==> config.mk <==
export PLATFORM = asap7
export DESIGN_NAME = seq_shift_add_mult_flat
export DESIGN_NICKNAME = d
export VERILOG_FILES = /design/src/rtl/seq_shift_add_mult_if.sv /design/src/rtl/seq_shift_add_mult.sv /design/src/flat_wrapper.sv
export SDC_FILE = /design/constraint.sdc
export NUM_CORES = 1
export LEC_CHECK = 0
export ABC_AREA = 1
export CAP_MARGIN = 0
export CELL_PAD_IN_SITES_DETAIL_PLACEMENT = 2
export CELL_PAD_IN_SITES_GLOBAL_PLACEMENT = 2
export CORE_MARGIN = 1
export CORE_UTILIZATION = 39
export CORNER = WC
export CTS_CLUSTER_DIAMETER = 20
export DETAILED_ROUTE_END_ITERATION = 10
export DONT_BUFFER_PORTS = 1
export HOLD_SLACK_MARGIN = 8.0
export PLACE_DENSITY_LB_ADDON = 0.1
export RECOVER_POWER = 50
export SYNTH_ARGS = -nofsm -noshare
export SYNTH_HDL_FRONTEND = slang
export SYNTH_SLANG_ARGS = --single-unit
==> constraint.sdc <==
# times in ps, capacitances in fF
create_clock -name clk -period 437 [get_ports clk]
set_input_delay 21.85 -clock clk [delete_from_list [all_inputs] [get_ports clk]]
set_output_delay 21.85 -clock clk [all_outputs]
set_load 0.5 [all_outputs]
==> src/rtl/seq_shift_add_mult_if.sv <==
// Operand/result bundle between a multiply requester and the shift-add multiplier.
// Latency: none (wiring only).
// Backpressure: none; the requester watches busy/done and the unit ignores start while busy.
interface seq_shift_add_mult_if #(
    parameter int WIDTH = 8
);
    logic                 start;
    logic [WIDTH-1:0]     a;
    logic [WIDTH-1:0]     b;
    logic                 busy;
    logic                 done;
    logic [2*WIDTH-1:0]   product;

    modport master (
        output start, a, b,
        input  busy, done, product
    );

    modport slave (
        input  start, a, b,
        output busy, done, product
    );
endinterface

==> src/rtl/seq_shift_add_mult.sv <==
// Sequential shift-and-add multiplier, one multiplier bit per clock, optional two's complement mode.
// Latency: WIDTH cycles from accepted start to done; with SEQ_MULT_EARLY_TERM_EN defined, it is
// as few as 1 cycle once the remaining multiplier bits are all zero.
// Backpressure: start is only honoured in IDLE; requests seen in RUN or DONE are dropped, not queued.
module seq_shift_add_mult #(
    parameter int WIDTH  = 8,
    parameter int SIGNED = 0
) (
    input  logic                  clk,
    input  logic                  reset,
    seq_shift_add_mult_if.slave   bus
);
    localparam int              CW       = $clog2(WIDTH) + 1;
    localparam logic [CW-1:0]   LAST_CNT = CW'(WIDTH - 1);

    typedef enum logic [1:0] {
        IDLE = 2'd0,
        RUN  = 2'd1,
        DONE = 2'd2
    } state_t;

    state_t                 state;
    state_t                 state_nxt;

    // a_sh shifts right so bit 0 is always the multiplier bit being processed;
    // b_sh shifts left so it always carries the current B<<i weight.
    logic [WIDTH-1:0]       a_sh;
    logic [2*WIDTH-1:0]     b_sh;
    logic [2*WIDTH-1:0]     b_ext;
    logic [2*WIDTH-1:0]     acc;
    logic [2*WIDTH-1:0]     acc_nxt;
    logic [2*WIDTH-1:0]     addend;
    logic [2*WIDTH-1:0]     product_q;
    logic [CW-1:0]          cnt;
    logic                   last_bit;

    // Operand extension, per-bit partial product and completion detection.
    always_comb begin
        b_ext  = (SIGNED != 0) ? {{WIDTH{bus.b[WIDTH-1]}}, bus.b} : {{WIDTH{1'b0}}, bus.b};
        addend = a_sh[0] ? b_sh : '0;
        // The sign bit of a two's complement multiplier carries weight -2^(W-1).
        if ((SIGNED != 0) && (cnt == LAST_CNT)) begin
            acc_nxt = acc - addend;
        end else begin
            acc_nxt = acc + addend;
        end
`ifdef SEQ_MULT_EARLY_TERM_EN
        // Nothing left to add once every higher bit is zero; a negative multiplier
        // keeps its sign bit set so it always runs the full width.
        last_bit = (cnt == LAST_CNT) || (a_sh[WIDTH-1:1] == '0);
`else
        last_bit = (cnt == LAST_CNT);
`endif
    end

    // State register.
    always_ff @(posedge clk or posedge reset) begin
        if (reset) begin
            state <= IDLE;
        end else begin
            state <= state_nxt;
        end
    end

    // Next-state logic: IDLE -start-> RUN -last bit-> DONE -> IDLE.
    always_comb begin
        state_nxt = state;
        case (state)
            IDLE:    if (bus.start) state_nxt = RUN;
            RUN:     if (last_bit)  state_nxt = DONE;
            DONE:    state_nxt = IDLE;
            default: state_nxt = IDLE;
        endcase
    end

    // Datapath: latch operands on accept, accumulate one bit per RUN cycle,
    // and publish the product only on the completing edge.
    always_ff @(posedge clk or posedge reset) begin
        if (reset) begin
            a_sh      <= '0;
            b_sh      <= '0;
            acc       <= '0;
            cnt       <= '0;
            product_q <= '0;
        end else begin
            case (state)
                IDLE: begin
                    if (bus.start) begin
                        a_sh <= bus.a;
                        b_sh <= b_ext;
                        acc  <= '0;
                        cnt  <= '0;
                    end
                end
                RUN: begin
                    acc  <= acc_nxt;
                    a_sh <= a_sh >> 1;
                    b_sh <= b_sh << 1;
                    cnt  <= cnt + 1'b1;
                    if (last_bit) begin
                        product_q <= acc_nxt;
                    end
                end
                default: begin
                end
            endcase
        end
    end

    assign bus.busy    = (state == RUN);
    assign bus.done    = (state == DONE);
    assign bus.product = product_q;

endmodule

==> src/flat_wrapper.sv <==
// flat-port wrapper written by rule: the top's interface ports become plain ports
module seq_shift_add_mult_flat 
#(
    parameter int WIDTH  = 8,
    parameter int SIGNED = 0
)
  (clk, reset, bus_start, bus_a, bus_b, bus_busy, bus_done, bus_product);
  seq_shift_add_mult_if #(.WIDTH(WIDTH)) bus_i ();
  input  logic clk;
  input  logic reset;
  input wire logic [$bits(bus_i.start)-1:0] bus_start;
  input wire logic [$bits(bus_i.a)-1:0] bus_a;
  input wire logic [$bits(bus_i.b)-1:0] bus_b;
  output wire logic [$bits(bus_i.busy)-1:0] bus_busy;
  output wire logic [$bits(bus_i.done)-1:0] bus_done;
  output wire logic [$bits(bus_i.product)-1:0] bus_product;
  assign bus_i.start = bus_start;
  assign bus_i.a = bus_a;
  assign bus_i.b = bus_b;
  assign bus_busy = bus_i.busy;
  assign bus_done = bus_i.done;
  assign bus_product = bus_i.product;
  seq_shift_add_mult #(.WIDTH(WIDTH), .SIGNED(SIGNED)) u_core (.clk(clk), .reset(reset), .bus(bus_i));
endmodule
==> results_dict.tcl <==
set metrics [dict create \
    synth_adder_area_share_pct 0.320 \
    num_rows 47 \
    dr.first_iter.drc_count 86 \
    die_x_um 14.8 \
    path_class "register to register" \
    routedWlPerCell_um 2.06 \
    io_buffers 0 \
    maxCapViolCount 0 \
    critPathRequiredTime_ps 495 \
    synth_compound_area_share_pct 23.3 \
    initial_core_util_pct 39.4 \
    place_worst_setup_slack_ps -56.9 \
    synthXorXnorAreaFrac_pct 7.29 \
    antennaDiodeCount 0 \
    netlist.area_leader.share_pct 36.9 \
    clock-sinks 62 \
    drt_wl_total_um 1580 \
    vias_per_cell 6.16 \
    yosysTopAreaCell "DFFASRHQNx1" \
    synth_simple_gate_area_share_pct 22.2 \
    final.fill_count 1134 \
    end_kind "register" \
    nets 692 \
    final_layout_size_suffix_gt1_share_pct 36.5 \
    layout_common_cells "121 x BUFx2, 73 x INVx1, 63 x NOR2x1" \
    ys_seq_area_share_pct 36.9 \
    root_buffer "BUFx4" \
    cp-start-kind "register" \
    p_sw_w 0.000517 \
    p_per_area_mw_per_mm2 14300 \
    violations "setup timing" \
    grt_max_degree 42 \
    power_frac_seq_pct 23.2 \
    rsz0062_at_grt "true" \
    worstPathArrival_ps 552 \
    cts_max_path_buffers 2 \
    clkLatencyLatePin_ps 92 \
    syn-instance-count 482 \
    die_area_um2 219 \
    internal_power_w 0.000645 \
    finalHoldViolCount 0 \
    min_path_type "input port to register" \
    slew_headroom_pct 10.5 \
    first_global_vias 4754 \
    grt_pass1_wl_um 2460 \
    io_pins 37 \
    cts_buffers 9 \
    grtUsageTotal_pct 9.14 \
    layout_commonest_cell "BUFx2" \
    gp_congestion 0.534 \
    detail-route-antenna-nets 0 \
    place_hpwl_um 1160 \
    combPwrFrac_pct 68.0 \
    cts_tree "done" \
    avgSynthCellArea_um2 0.132 \
    routed-via-count 4744 \
    dr.pass1.iters 4 \
    min_period_over_period_pct 113 \
    synth_area_um2 63.8 \
    netlist_top_cells_area "DFFASRHQNx1 37%, NOR2x1 9.9%, XOR2x2 7.3%, OAI21x1 6.8%, NAND2x1 5.9%" \
    power_frac_clock_pct 8.8 \
    worst_pin_slew_ps 286 \
    setup_viol 28 \
    fmax_mhz 2030 \
    cts.reportedPaths.clkPinSlew_ps 33 \
    ys_ff_latch 62 \
    finalPower_w 0.00116 \
    vdd_drop_max_mv 2.90 \
    finClkSkew_ps 7.24 \
    area_delta_synth_final_pct 27.4 \
    p_sw_share_pct 44.4 \
    die_h_um 14.8 \
    final_max_slew_viol_count 0 \
    drc 0 \
    yosysWarnings 1 \
    outcome "finished with violations" \
    synth_comb_area_leader "compound AO/OA/AOI/OAI gates" \
    cp_max_fo 5 \
    grt-ovfl-total 0 \
    core-area_um2 162 \
    final.setup.worst_slack_ps -56.3 \
    fin_crit_ps 493 \
    htreeDepth 3 \
    yosysUniqueCellTypes 26 \
    power.leakage_nw 815 \
]
==> critical path, stage by stage (launching register included) <==
cell and delay (ps):
DFFASRHQNx1 109, BUFx6f 46, BUFx12f 31, NOR2x2 20
XOR2x2 56, NAND2x2 27, NOR2x1 27, AND2x2 42
NAND2x2 22, INVx2 15, OAI21x1 20, NAND2x1 22
OAI21x1 19
==> registers in the layout (all words and copies together) (netlist names) <==
| name | count |
|---|---|
| u_core.a_sh | 8 |
| u_core.bus.product | 16 |
| u_core.acc | 16 |
| u_core.b_sh | 16 |
| u_core.state | 2 |
| u_core.cnt | 4 |
==> metal layers <==
layer / vias up / track usage (%) / routed length, um
M7: - / 0 / 0
M5: 0 / 2.13 / 30
M3: 162 / 19.2 / 804
M6: 0 / 0 / 0
M4: 30 / 2.03 / 90
M2: 2712 / 20.9 / 659
M1: 1840 / - / -
==> stage by stage <==
stage          instance area, um2  utilization [%]  hold WS [ps]  std cells  setup TNS (ps)
2_1_floorplan                66.7                -          31.7        543            -512
3_3_place_gp                 72.8             45.0          32.5        678            -700
3_5_place_dp                 72.8             45.0          32.6        678            -896
4_1_cts                      80.3             49.7          8.06        759           -1005
5_1_grt                      81.2             50.2          9.77        770           -1631
6_report                     81.2             50.2          15.0        770           -1089
==> what timing repair did <==
action,in CTS,in global routing
hold buffers,59,3
setup buffers,6,8
endpoints found under the setup margin,25,30
pin swaps,19,21
gates cloned,1,0
endpoints found under the hold margin,58,3
==> final timing paths <==
check | cells after the start | to | slack [ps] | startpoint
min in group asynchronous | 5 | u_core.acc[10]$_DFFE_PP0P_ | 45 | reset
hold / removal | 4 | u_core.b_sh[0]$_DFFE_PP0P_ | 15 | bus_b[0]
max in group asynchronous | 5 | u_core.b_sh[4]$_DFFE_PP0P_ | 284 | reset
setup / recovery | 12 | u_core.acc[13]$_DFFE_PP0P_ | -56 | u_core.a_sh[0]$_DFFE_PP0P_
hold reg to reg | 1 | u_core.bus.product[7]$_DFFE_PP0P_ | 85 | u_core.bus.product[7]$_DFFE_PP0P_
setup reg to reg | 12 | u_core.acc[13]$_DFFE_PP0P_ | -56 | u_core.a_sh[0]$_DFFE_PP0P_
==> cells by family after synthesis <==
group                    count (synthesis)
other                                    1
adder cells (fa/ha/maj)                  1
AND/OR/NAND/NOR                        146
AO/OA/AOI/OAI                          132
buffers and inverters                  111
flip-flops                              62
XOR/XNOR                                29
==> final cells by class <==
type / count / area [um2] / area share (%)
tie cells: 62 / 2.71 / 3.34
multi-input cells: 308 / 34.7 / 42.7
clock inverters: 2 / 0.160 / 0.197
repair buffers: 149 / 12.2 / 15.1
clock buffers: 13 / 1.57 / 1.94
flip-flops and latches: 62 / 23.5 / 28.9
well taps: 94 / 2.74 / 3.37
inverters: 80 / 3.60 / 4.43
==> synth_stat cells <==
cell	instances
AO21x2	1
DFFASRHQNx1	62
NAND3x1	6
AOI21x1	24
AND3x1	2
OAI22x1	12
INVx1	78
AOI211x1	1
OAI21x1	37
NAND2x1	43
FAx1	1
BUFx12f	3
BUFx2	28
NAND2x2	6
NOR2x1	72
OA211x2	2
AO21x1	31
OA21x2	9
NOR3x1	4
AO31x2	1
TIEHIx1	1
INVx2	2
NOR2x2	5
AND2x2	8
XOR2x2	29
AO32x1	14
==> power by group through the flow <==
| stage | Sequential, W | Clock [W] | Combinational (W) |
|---|---|---|---|
| 2_1_floorplan | 0.000268 | 0 | 0.000587 |
| 3_3_place_gp | 0.000269 | 0 | 0.000706 |
| 3_5_place_dp | 0.000270 | 0 | 0.000716 |
| 4_1_cts | 0.000270 | 0.000103 | 0.000775 |
| 5_1_grt | 0.000274 | 0.000108 | 0.000831 |
| 6_report | 0.000270 | 0.000102 | 0.000791 |
Power figures use the tool's default switching activity.
